File: src/rtl/mesi_directory_agent_if.sv
// Coherence bus between the two cores and the MESI directory agent.
// slave = the agent, master = the (externally serialised) core side.
interface mesi_directory_agent_if #(
    parameter int unsigned ADDR_W = 4
);
    logic              req_valid;
    logic              req_ready;
    logic              req_core;
    logic [1:0]        req_op;
    logic [ADDR_W-1:0] req_block;

    logic              snp_valid;
    logic              snp_ready;
    logic              snp_core;
    logic              snp_op;
    logic [ADDR_W-1:0] snp_block;
    logic              snp_ack_valid;
    logic              snp_ack_dirty;

    logic              rsp_valid;
    logic              rsp_core;
    logic [ADDR_W-1:0] rsp_block;
    logic [1:0]        rsp_state;
    logic              rsp_wb;

    modport slave (
        input  req_valid, req_core, req_op, req_block,
        output req_ready,
        output snp_valid, snp_core, snp_op, snp_block,
        input  snp_ready, snp_ack_valid, snp_ack_dirty,
        output rsp_valid, rsp_core, rsp_block, rsp_state, rsp_wb
    );

    modport master (
        output req_valid, req_core, req_op, req_block,
        input  req_ready,
        input  snp_valid, snp_core, snp_op, snp_block,
        output snp_ready, snp_ack_valid, snp_ack_dirty,
        input  rsp_valid, rsp_core, rsp_block, rsp_state, rsp_wb
    );
endinterface

File: src/rtl/mesi_directory_agent.sv
// Two-core MESI directory: one request at a time, optional snoop of the other
// core, directory written only in the response cycle.
module mesi_directory_agent #(
    parameter int unsigned ADDR_W = 4
) (
    input  logic                   clk_i,
    input  logic                   rst_ni,
    mesi_directory_agent_if.slave  bus,
    output logic                   busy_o
);
    localparam int unsigned NumBlocks = 2 ** ADDR_W;

    localparam logic [1:0] MesiM = 2'b00;
    localparam logic [1:0] MesiE = 2'b01;
    localparam logic [1:0] MesiS = 2'b10;
    localparam logic [1:0] MesiI = 2'b11;

    localparam logic [1:0] OpGets = 2'b00;
    localparam logic [1:0] OpGetm = 2'b01;
    localparam logic [1:0] OpPutm = 2'b10;
    localparam logic [1:0] OpPuts = 2'b11;

    typedef enum logic [2:0] {StIdle, StLookup, StSnoop, StWaitAck, StRespond} state_e;

    state_e state_q, state_d;

    logic              core_q;
    logic [1:0]        op_q;
    logic [ADDR_W-1:0] block_q;
    logic              dirty_q;
    // Indexed [block][core].
    logic [NumBlocks-1:0][1:0][1:0] dir_q;

    logic [1:0] req_st, oth_st, grant, oth_new;
    logic       need_snp, wb_nosnp;

    // Directory is stable from LOOKUP to RESPOND, so the decode holds throughout.
    always_comb begin
        req_st   = dir_q[block_q][core_q];
        oth_st   = dir_q[block_q][~core_q];
        need_snp = 1'b0;
        grant    = MesiI;
        oth_new  = oth_st;
        wb_nosnp = 1'b0;
        case (op_q)
            OpGets: begin
                if (req_st != MesiI) begin
                    grant = req_st;
                end else if (oth_st == MesiM || oth_st == MesiE) begin
                    need_snp = 1'b1;
                    grant    = MesiS;
                    oth_new  = MesiS;
                end else if (oth_st == MesiS) begin
                    grant = MesiS;
                end else begin
                    grant = MesiE;
                end
            end
            OpGetm: begin
                grant = MesiM;
                if (oth_st != MesiI) begin
                    need_snp = 1'b1;
                    oth_new  = MesiI;
                end
            end
            OpPutm: wb_nosnp = (req_st == MesiM);
            OpPuts: wb_nosnp = 1'b0;
            default: grant = MesiI;
        endcase
    end

    always_ff @(posedge clk_i or negedge rst_ni) begin
        if (!rst_ni) begin
            state_q <= StIdle;
        end else begin
            state_q <= state_d;
        end
    end

    always_comb begin
        state_d = state_q;
        case (state_q)
            StIdle:    if (bus.req_valid) state_d = StLookup;
            StLookup:  state_d = need_snp ? StSnoop : StRespond;
            StSnoop:   if (bus.snp_ready) state_d = StWaitAck;
            StWaitAck: if (bus.snp_ack_valid) state_d = StRespond;
            StRespond: state_d = StIdle;
            default:   state_d = StIdle;
        endcase
    end

    always_ff @(posedge clk_i or negedge rst_ni) begin
        if (!rst_ni) begin
            core_q  <= 1'b0;
            op_q    <= 2'b00;
            block_q <= '0;
            dirty_q <= 1'b0;
            for (int b = 0; b < NumBlocks; b++) begin
                dir_q[b] <= {MesiI, MesiI};
            end
        end else begin
            if (state_q == StIdle && bus.req_valid) begin
                core_q  <= bus.req_core;
                op_q    <= bus.req_op;
                block_q <= bus.req_block;
                dirty_q <= 1'b0;
            end
            if (state_q == StWaitAck && bus.snp_ack_valid) begin
                dirty_q <= bus.snp_ack_dirty;
            end
            if (state_q == StRespond) begin
                dir_q[block_q][core_q]  <= grant;
                dir_q[block_q][~core_q] <= oth_new;
            end
        end
    end

    always_comb begin
        bus.req_ready = (state_q == StIdle) && rst_ni;
        busy_o        = (state_q != StIdle);
        bus.snp_valid = 1'b0;
        bus.snp_core  = 1'b0;
        bus.snp_op    = 1'b0;
        bus.snp_block = '0;
        bus.rsp_valid = 1'b0;
        bus.rsp_core  = 1'b0;
        bus.rsp_block = '0;
        bus.rsp_state = 2'b00;
        bus.rsp_wb    = 1'b0;
        if (state_q == StSnoop) begin
            bus.snp_valid = 1'b1;
            bus.snp_core  = ~core_q;
            bus.snp_op    = (op_q == OpGetm);
            bus.snp_block = block_q;
        end
        if (state_q == StRespond) begin
            bus.rsp_valid = 1'b1;
            bus.rsp_core  = core_q;
            bus.rsp_block = block_q;
            bus.rsp_state = grant;
            bus.rsp_wb    = need_snp ? dirty_q : wb_nosnp;
        end
    end
endmodule

File: src/flat_wrapper.sv
// flat-port wrapper written by rule: the top's interface ports become plain ports
module mesi_directory_agent_flat 
#(
    parameter int unsigned ADDR_W = 4
)
  (clk_i, rst_ni, busy_o, bus_req_valid, bus_req_core, bus_req_op, bus_req_block, bus_req_ready, bus_snp_valid, bus_snp_core, bus_snp_op, bus_snp_block, bus_snp_ready, bus_snp_ack_valid, bus_snp_ack_dirty, bus_rsp_valid, bus_rsp_core, bus_rsp_block, bus_rsp_state, bus_rsp_wb);
  mesi_directory_agent_if #(.ADDR_W(ADDR_W)) bus_i ();
  input  logic clk_i;
  input  logic rst_ni;
  output logic busy_o;
  input wire logic [$bits(bus_i.req_valid)-1:0] bus_req_valid;
  input wire logic [$bits(bus_i.req_core)-1:0] bus_req_core;
  input wire logic [$bits(bus_i.req_op)-1:0] bus_req_op;
  input wire logic [$bits(bus_i.req_block)-1:0] bus_req_block;
  output wire logic [$bits(bus_i.req_ready)-1:0] bus_req_ready;
  output wire logic [$bits(bus_i.snp_valid)-1:0] bus_snp_valid;
  output wire logic [$bits(bus_i.snp_core)-1:0] bus_snp_core;
  output wire logic [$bits(bus_i.snp_op)-1:0] bus_snp_op;
  output wire logic [$bits(bus_i.snp_block)-1:0] bus_snp_block;
  input wire logic [$bits(bus_i.snp_ready)-1:0] bus_snp_ready;
  input wire logic [$bits(bus_i.snp_ack_valid)-1:0] bus_snp_ack_valid;
  input wire logic [$bits(bus_i.snp_ack_dirty)-1:0] bus_snp_ack_dirty;
  output wire logic [$bits(bus_i.rsp_valid)-1:0] bus_rsp_valid;
  output wire logic [$bits(bus_i.rsp_core)-1:0] bus_rsp_core;
  output wire logic [$bits(bus_i.rsp_block)-1:0] bus_rsp_block;
  output wire logic [$bits(bus_i.rsp_state)-1:0] bus_rsp_state;
  output wire logic [$bits(bus_i.rsp_wb)-1:0] bus_rsp_wb;
  assign bus_i.req_valid = bus_req_valid;
  assign bus_i.req_core = bus_req_core;
  assign bus_i.req_op = bus_req_op;
  assign bus_i.req_block = bus_req_block;
  assign bus_req_ready = bus_i.req_ready;
  assign bus_snp_valid = bus_i.snp_valid;
  assign bus_snp_core = bus_i.snp_core;
  assign bus_snp_op = bus_i.snp_op;
  assign bus_snp_block = bus_i.snp_block;
  assign bus_i.snp_ready = bus_snp_ready;
  assign bus_i.snp_ack_valid = bus_snp_ack_valid;
  assign bus_i.snp_ack_dirty = bus_snp_ack_dirty;
  assign bus_rsp_valid = bus_i.rsp_valid;
  assign bus_rsp_core = bus_i.rsp_core;
  assign bus_rsp_block = bus_i.rsp_block;
  assign bus_rsp_state = bus_i.rsp_state;
  assign bus_rsp_wb = bus_i.rsp_wb;
  mesi_directory_agent #(.ADDR_W(ADDR_W)) u_core (.clk_i(clk_i), .rst_ni(rst_ni), .bus(bus_i), .busy_o(busy_o));
endmodule
File: config.mk
export PLATFORM = asap7
export DESIGN_NAME = mesi_directory_agent_flat
export DESIGN_NICKNAME = d
export VERILOG_FILES = /design/src/rtl/mesi_directory_agent_if.sv /design/src/rtl/mesi_directory_agent.sv /design/src/flat_wrapper.sv
export SDC_FILE = /design/constraint.sdc
export NUM_CORES = 1
export LEC_CHECK = 0
export ABC_AREA = 1
export BUFFER_PORTS_ARGS = -buffer_cell BUFx2_ASAP7_75t_R
export CORE_MARGIN = 0.5
export CORE_UTILIZATION = 56
export CORNER = BC
export CTS_CLUSTER_DIAMETER = 8
export DETAILED_ROUTE_END_ITERATION = 10
export PLACE_DENSITY = 0.79
export SYNTH_ARGS = -nofsm -noshare
export SYNTH_HDL_FRONTEND = slang
export SYNTH_SLANG_ARGS = --single-unit
File: constraint.sdc
# times in ps, capacitances in fF
create_clock -name clk_i -period 325 [get_ports clk_i]
set_clock_uncertainty 5 [all_clocks]
set_input_delay 65 -clock clk_i [delete_from_list [all_inputs] [get_ports clk_i]]
set_output_delay 65 -clock clk_i [all_outputs]
set_load 0.5 [all_outputs]
After elaboration in Yosys (flattened, before gate mapping) --
Cells that the tools add are included.
Cells by class: $mul 0, shift operators 0, reduce and logical (&&, ||, !) cells 14, bitwise logic cells 1, multiplexer cells 46, magnitude comparators 6, equal/unequal tests 13, add/subtract/negate cells 0, div/mod/pow operators 0
Operator list (count):
- $bwmux 64 | 2
- $demux 4 s4 | 2
- $mux 2 | 13
- $mux 4 | 5
- $bmux 4 s4 | 1
- $mux 1 | 13
- $mux 3 | 4
- $pmux 3 s4 | 1
- $ne 2x2->1 const B | 5
- $pmux 2 s2 | 2
- $eq 3x2->1 const B | 2
- $logic_and 1x1->1 | 6
- $logic_not 2->1 | 3
- $lt 4x5->1 const B | 1
- $demux 2 s1 | 2
- $eq 2x1->1 const B | 2
- $eq 2x2->1 const B | 2
- $ge 4x1->1 const B | 1
- $lt 1x2->1 const B | 2
- $eq 3x1->1 const B | 1
- $eq 3x3->1 const B | 1
- $logic_not 3->1 | 1
- $reduce_and 3->1 | 1
- $reduce_bool 3->1 | 1
- 5 further kinds | 6
Word-level totals: memories 0, bits in latches 0, bits in read-only memories 0, logic and storage cells 117, RAM bits 0, register bits after elaboration 75

Longest topological paths before layout --
Gate-level depths: netlist of run 1.
depth in word-level cells 11, depth in mapped cells 16

Worst setup path before layout of run 1 --
No wires, ideal clock.
path kind register to output, start point reg u_core.block_q[0], end point out bus_rsp_state[0], stages on the path, launching flop included 15, data required time 255.0 ps, arrival 258.5 ps, setup slack -3.5 ps, cell sequence DFFASRHQNx1 -> BUFx12f -> BUFx4f -> NAND2x1 -> AOI21x1 -> OAI21x1 -> NAND2x1 -> OAI21x1 -> NAND2x1 -> NAND2x1 -> INVx1 -> NOR2x1 -> NOR2x1 -> BUFx3 -> AND2x2
Between the ends: longest elaborated chain between the ends 10, elaborated cells between the ends (all ways) 16
RTL lines:
- start: declaration | RTL line mesi_directory_agent.sv:29 | logic [ADDR_W-1:0] block_q;
- start signal: assignment | RTL line mesi_directory_agent.sv:105 | block_q <= bus.req_block;
- $bmux 4 s4 (*) | RTL line mesi_directory_agent.sv:39, mesi_directory_agent.sv:40
- $mux 4 (implied by the code) (*) | RTL line mesi_directory_agent.sv:39, mesi_directory_agent.sv:40
- $mux 2 (implied by the code) (2 in series) | RTL line mesi_directory_agent.sv:40 | oth_st = dir_q[block_q][~core_q];
- $eq 2x2->1, or another cell as far along | RTL line mesi_directory_agent.sv:53 | end else if (oth_st == MesiS) begin
- $mux 2 or $logic_or 1x1->1 (tied branches) | RTL line mesi_directory_agent.sv:53, mesi_directory_agent.sv:49
- $mux 2 | RTL line mesi_directory_agent.sv:49 | end else if (oth_st == MesiM || oth_st == MesiE) begin
- $mux 2 (*) | RTL line mesi_directory_agent.sv:47 | if (req_st != MesiI) begin
- $pmux 2 s2 (*) | RTL line mesi_directory_agent.sv:45 | case (op_q)
- $mux 2 (*) | RTL line mesi_directory_agent.sv:136 | if (state_q == StRespond) begin
- end: declaration | RTL line flat_wrapper.sv:26 | output wire logic [$bits(bus_i.rsp_state)-1:0] bus_rsp_state;
Every way passes the cells marked *; elsewhere a longest branch is shown, timed or not. The select of a mux whose other input is x is not followed.

Worst setup path after layout of run 1 --
start point reg u_core.block_q[0], end point out bus_rsp_state[1]
The elaborated chain is that of the path after synthesis.

==> results.md, run 1 <==
- Status: finished, violations left
- Violated checks: setup timing
- P_sw: roughly 1.5 mW
- Via/cell ratio: between 6 and 7
- Max rail drop VDD: 0.009816 V
- M3 WL post-DR: 978 um
- Wire length per cell: around 2 um
- Synth Area per Inst: 0.1197 um^2
- DRT Pass-1 Iters: 4
- Wire length on M2: 619 um
- Syn Std Cell Area: approximately 87 um^2
- Clk network pwr share: 0.087
- Top cell type's share of synthesized area: 0.3277
- Clock sinks: 75
- Setup TNS Final: -218.0 ps
- Top-count cell post-synth: AOI21x1
- Ys flop type: DFFASRHQNx1
- DR WL M4: 205 um
- Period Utilization, post-route: 1.122
- Placer Congestion: ~0.60
- Synthesis-stage register bit count: 75
- Mapped Cells: around 730
- Critical path type: reg2out
- Tot GR Track Use: 0.1306
- Crit end category: primary output
- Yosys warns: 1
- Critical path fanouts, max: 7
- WHS: 23.91 ps
- DRT iter0 DRCs: about 130
- Largest net degree at the start of global routing: 76
- WL final: around 1800 um
- Max-cap viol count: 0
- Yosys top cell by area: DFFASRHQNx1
- Post-layout util: 0.6398
- Critical path arrival: 295 ps
- Maximum clock path buffer count: 2
- Async S/R FF share, synth: 1.000
- Slew margin rel.: 0.5602
- Routed Antenna Nets: 0
- Worst Setup Slack, final: -39.51 ps
- Share of layout cells above drive strength 1: 0.1705
- Hold Crit Class: in2reg
- Core Region: 150.2 um^2
- Final Total Pwr: between 2 and 3 mW
- Area of the multi-input gates: 49.19 um^2
- Nets@finish: between 800 and 900
- Fmax: approximately 2700 MHz
- Die Area: ~180 um^2
- Layout area overhead: 10.81%
- Fin. max-slew vios: 0
- Drt drc: 0
- CTS root buffer: BUFx4
- CP Data Required Time: between 200 and 300 ps
- Register share of total power: 0.225
- Synth cell types: 24
- Ant. Diodes: 0
- Final setup violation count: 19
- GRT overflow: 0
- Die Wd: about 13 um
- Vias in the first global route: 5963
- CTS tree: done
- Via count: roughly 6300
- Fill cells: between 700 and 800
- Internal: 1.193 mW
- CTS Buf Count: 9
- Seq/Total Area, Yosys: 0.3277
- Clock latency on the worst-skew pair: between 40 and 50 ps
- Synth cell count leaders: AOI21x1 (133), NAND2x1 (110), INVx1 (100)
- Area contributors post-synth: DFFASRHQNx1 (33%), AOI21x1 (18%), NAND2x1 (11%)
- Die height: ~13 um
- Clk pin slew, worst setup/hold paths: ~17 ps
- RSZ-0062 raised after global routing: yes
- H-tree depth: 3
- Crit start category: flop
- Io pins: 31
- Global-route wire length before repair: 2944 um
- Worst-Margin Slew: between 100 and 150 ps
- Post-DP HPWL: between 1000 and 1500 um
- Cell row count: between 40 and 50
- Pwr/cell area: ~28000 mW/mm^2
- # port buffers: 30
- Switching Share: 0.5515
- Hold Fails Final Rpt: 0
- Min Tclk post-route: roughly 360 ps
- Initial core utilization: 0.5774
- Leak: just under 50 nW
- Gate power share: 0.688
- FF+latch area: around 28 um^2
-- through the flow --
stage,std cells,cell area [um^2],setup slack (ps)
after CTS,907,95.11,-36.39
after floorplan,799,90.08,3.368
after detailed placement,887,92.07,8.813
final,911,96.13,-39.51
after global routing,911,96.13,-49.63
after global placement,887,92.07,13.69
-- final cells by class --
cell class | count | area share
tie cells | 75 | 0.03413
repair inverters | 1 | 0.001972
multi-input cells | 490 | 0.5118
clock inverters | 4 | 0.003034
inverters | 102 | 0.04808
well taps | 90 | 0.02730
clock buffers | 11 | 0.01380
repair buffers | 63 | 0.06416
flip-flops and latches | 75 | 0.2958
-- logic make-up (layout without fill, tap and decap cells) --
| family | after synthesis | count (layout) | share of synthesized area |
|---|---|---|---|
| buffers and inverters | 159 | 181 | 0.1134 |
| AND/OR/NAND/NOR | 300 | 300 | 0.3052 |
| other | 1 | 75 | 0.0005042 |
| AO/OA/AOI/OAI | 190 | 190 | 0.2531 |
| flip-flops | 75 | 75 | 0.3277 |
-- power groups by stage --
stage                     Clock, mW  Sequential [mW]  Combinational, mW
after floorplan                   0            0.603               1.53
after global placement            0            0.605               1.67
after detailed placement          0            0.607               1.69
after CTS                     0.233            0.597               1.77
after global routing          0.245            0.605               1.90
final                         0.233            0.597               1.83
-- worst max-delay path, stage by stage, from the launching register on --
cell,delay [ps]
DFFASRHQNx1,44
BUFx10,27
BUFx12f,18
NAND2x2,10
AOI21x1,9
OAI21x1,14
NAND2x1,12
OAI21x1,12
NAND2x1,11
NAND2x1,15
BUFx3,16
OAI21x1,8
NAND2x1,12
AND2x2,17
BUFx3,12
-- path summary, 6_finish.rpt --
| kind | startpoint | to | slack, ps | depth (start not counted) |
|---|---|---|---|---|
| max in group asynchronous | rst_ni | u_core.dir_q[13] | 206 | 2 |
| min | bus_snp_ack_dirty | u_core.dirty_q | 24 | 2 |
| max | u_core.block_q[0] | bus_rsp_state[1] | -40 | 14 |
| min reg2reg | u_core.dir_q[19] | u_core.dir_q[19] | 44 | 3 |
| min in group asynchronous | rst_ni | u_core.block_q[3] | 44 | 2 |
| max reg2reg | u_core.block_q[0] | u_core.dir_q[26] | -10 | 14 |
-- routing by layer --
layer | vias up | track usage
M3 | 443 | 0.2802
M4 | 25 | 0.02000
M7 | - | 0
M2 | 3424 | 0.3029
M5 | 2 | 0.03012
M1 | 2391 | -
M6 | 2 | 0
-- cell usage in the layout (no fill, tap or decap), types with 23 or more instances in the layout --
master and count:
INVx1 100, NAND2x1 100, AND2x2 42, OAI21x1 43, AND3x1 67, DFFASRHQNx1 75, NOR2x1 74, BUFx2 29
AOI21x1 133, BUFx3 23, TIEHIx1 75
-- flip-flops by register name, summed over array words and instances (netlist names) --
register,flops
u_core.block_q,4
u_core.dirty_q,1
u_core.state_q,3
u_core.core_q,1
u_core.dir_q,64
u_core.op_q,2
-- timing repair --
| item | CTS | global route |
|---|---|---|
| setup buffers | 2 | 4 |
| gates cloned | 3 | 0 |
| resized for setup | 19 | 14 |
| endpoints found under the setup margin | 3 | 19 |
| hold buffers | 0 | 0 |
| pin swaps | 10 | 18 |
(Power assumes the default switching activity.)
==> run 2, diff against run 1 <==
--- a/config.mk
+++ b/config.mk
@@ -7,12 +7,14 @@
 export LEC_CHECK = 0
 export ABC_AREA = 1
 export BUFFER_PORTS_ARGS = -buffer_cell BUFx2_ASAP7_75t_R
+export CELL_PAD_IN_SITES_DETAIL_PLACEMENT = 0
+export CELL_PAD_IN_SITES_GLOBAL_PLACEMENT = 1
 export CORE_MARGIN = 0.5
-export CORE_UTILIZATION = 56
+export CORE_UTILIZATION = 45
 export CORNER = BC
 export CTS_CLUSTER_DIAMETER = 8
 export DETAILED_ROUTE_END_ITERATION = 10
-export PLACE_DENSITY = 0.79
+export PLACE_DENSITY_LB_ADDON = 0.1
 export SYNTH_ARGS = -nofsm -noshare
 export SYNTH_HDL_FRONTEND = slang
 export SYNTH_SLANG_ARGS = --single-unit
==> results.md, run 2 (synthesis gave the netlist of run 1 again) <==
- Via/cell ratio: about 7.0
- Hold Buf Count CTS: 0
- CP max-delay cell: DFFASRHQNx1
- Largest net degree at the start of global routing: 40
- Nets@finish: between 800 and 900
- Clk network pwr share: 0.095
- Placer Congestion: between 0.5 and 0.6
- Leak: about 49 nW
- Critical path arrival: between 200 and 300 ps
- Fmax: 2758 MHz
- Initial core utilization: 0.4557
- Min Tclk post-route: 362.5 ps
- Register share of total power: 0.225
- CTS root buffer: BUFx4
- Global-route wire length before repair: 3150 um
- Violated checks: setup timing
- Post-layout util: 0.5041
- Clock sinks: 75
- Core Region: between 150 and 200 um^2
- CTS Buf Count: 9
- Max rail drop VDD: between 0.007 and 0.008 V
- Worst R2R Setup Slack: ~9 ps
- Die Area: about 220 um^2
- Internal: ~1.2 mW
- Cell row count: a little over 50
- Pwr/cell area: ~28000 mW/mm^2
- Tot GR Track Use: 0.1133
- Layout area overhead: 10.61%
- Hold Crit Class: in2reg
- DRT iter0 DRCs: 92
- Hold Fails Final Rpt: 0
- GRT overflow: 0
- Min-Delay Path Depth: 2
- Most frequent cells in the layout: AOI21x1 (133), NAND2x1 (102), INVx1 (100)
- Largest register FFs: 64
- Biggest register: u_core.dir_q
- Crit start category: flop
- Switching Share: 0.5532
- Regs by FF count: u_core.dir_q (64), u_core.block_q (4), u_core.state_q (3)
- Wire length per cell: around 2.2 um
- DRT Pass-1 Iters: 4
- Via count: roughly 6400
- Final setup violation count: 3
- Io pins: 31
- Ant. Diodes: 0
- Die Wd: 14.88 um
- Worst path cell trace: BUFx6f > INVx6 > NAND2x1 > AOI21x1 > OAI21x1 > NAND2x1 > OAI21x1 > NAND2x1 > NAND2x1 > INVx1 > NOR2x1 > NOR2x2 > AND2x2 > BUFx2
- Critical Path Stages: 14
- Pre-CTS setup slack: approximately 3.4 ps
- Max-cap viol count: 0
- CP delay by family, top: simple AND/OR/NAND/NOR gates
- Post-DP HPWL: between 1000 and 1500 um
- Fin. max-slew vios: 0
- Worst-Margin Slew: about 130 ps
- Slew margin rel.: 0.5888
- CP Data Required Time: around 260 ps
- Routed Antenna Nets: 0
- FF+latch area: between 20 and 30 um^2
- Share of layout cells above drive strength 1: 0.1661
- Most common cell after layout, fill and taps aside: AOI21x1
- P_sw: 1.468 mW
- Worst Setup Slack, final: -37.55 ps
- RSZ-0062 raised after global routing: yes
- Clk pin slew, worst setup/hold paths: between 15 and 20 ps
- # port buffers: 30
- Worst path most repeated cell: NAND2x1
- H-tree depth: 3
- Buf/Inv on CP: 4
- Clock latency on the worst-skew pair: between 40 and 50 ps
- Critical path fanouts, max: 18
- Area of the multi-input gates: 49.08 um^2
- Status: finished, violations left
- Gate power share: 0.680
- Die height: 14.88 um
- Worst R2R Path Depth: 15
- Crit end category: primary output
- CP peak stage delay: 44 ps
- WL final: just over 2000 um
- Drt drc: 0
- Period Utilization, post-route: 1.116
- Vias in the first global route: 5960
- Critical path type: reg2out
- CTS tree: done
- Maximum clock path buffer count: 2
- Fill cells: between 1000 and 1500
run 2: changes by cell type in the layout (fill, tap and decap cells not counted), sizes merged:
cell,before,now
BUF,74,73
INV,107,106
run 2: final timing paths:
path,to,start
worst max-delay path,bus_rsp_state[0],u_core.block_q[0]
worst min-delay path,u_core.dirty_q,bus_snp_ack_dirty
worst max register to register,u_core.dir_q[1],u_core.block_q[0]
worst min register to register,u_core.dir_q[35],u_core.dir_q[35]
max in group asynchronous,u_core.dir_q[35],rst_ni
min in group asynchronous,u_core.dirty_q,rst_ni
run 2: final cells by class:
class                      instances  area share
timing repair inverter             1    0.001216
clock inverter                     3    0.002583
multi-input combinational        490      0.5115
inverter                         102     0.04847
tap                              102     0.03100
timing repair buffer              61     0.05911
clock buffer                      12     0.01565
sequential                        75      0.2963
tie                               75     0.03419
run 2: what timing repair did:
| action | CTS | global route |
|---|---|---|
| setup buffers | 5 | 0 |
| gates cloned | 0 | 1 |
| endpoints found under the setup margin | 3 | 30 |
| pin swaps | 2 | 6 |
| gates resized for setup | 9 | 8 |
run 2: power by group through the flow:
stage	Combinational, mW	Sequential [mW]	Clock, mW
2_1_floorplan	1.53	0.603	0
5_1_grt	1.89	0.603	0.263
4_1_cts	1.78	0.598	0.254
3_3_place_gp	1.73	0.605	0
3_5_place_dp	1.74	0.606	0
6_report	1.81	0.596	0.251
run 2: metrics by stage:
| stage | hold WS, ps | setup TNS (ps) | std cells | cell area [um^2] | power (mW) |
|---|---|---|---|---|---|
| floorplan | 34.21 | 0 | 799 | 90.08 | 2.135 |
| global placement | 43.02 | 0 | 900 | 92.74 | 2.336 |
| detailed placement | 42.86 | 0 | 900 | 92.74 | 2.346 |
| CTS | 21.45 | -97.64 | 920 | 95.29 | 2.629 |
| global route | 19.81 | -143.1 | 921 | 95.95 | 2.754 |
| finish | 22.54 | -109.3 | 921 | 95.95 | 2.653 |
run 2: metal layers:
layer | vias to the layer above | global-route usage | wire, um
M7 | - | 0 | 0
M6 | 0 | 0 | 0
M5 | 0 | 0.01980 | 27
M4 | 28 | 0.01958 | 120
M3 | 276 | 0.2343 | 1033
M2 | 3722 | 0.2766 | 833
M1 | 2387 | - | -
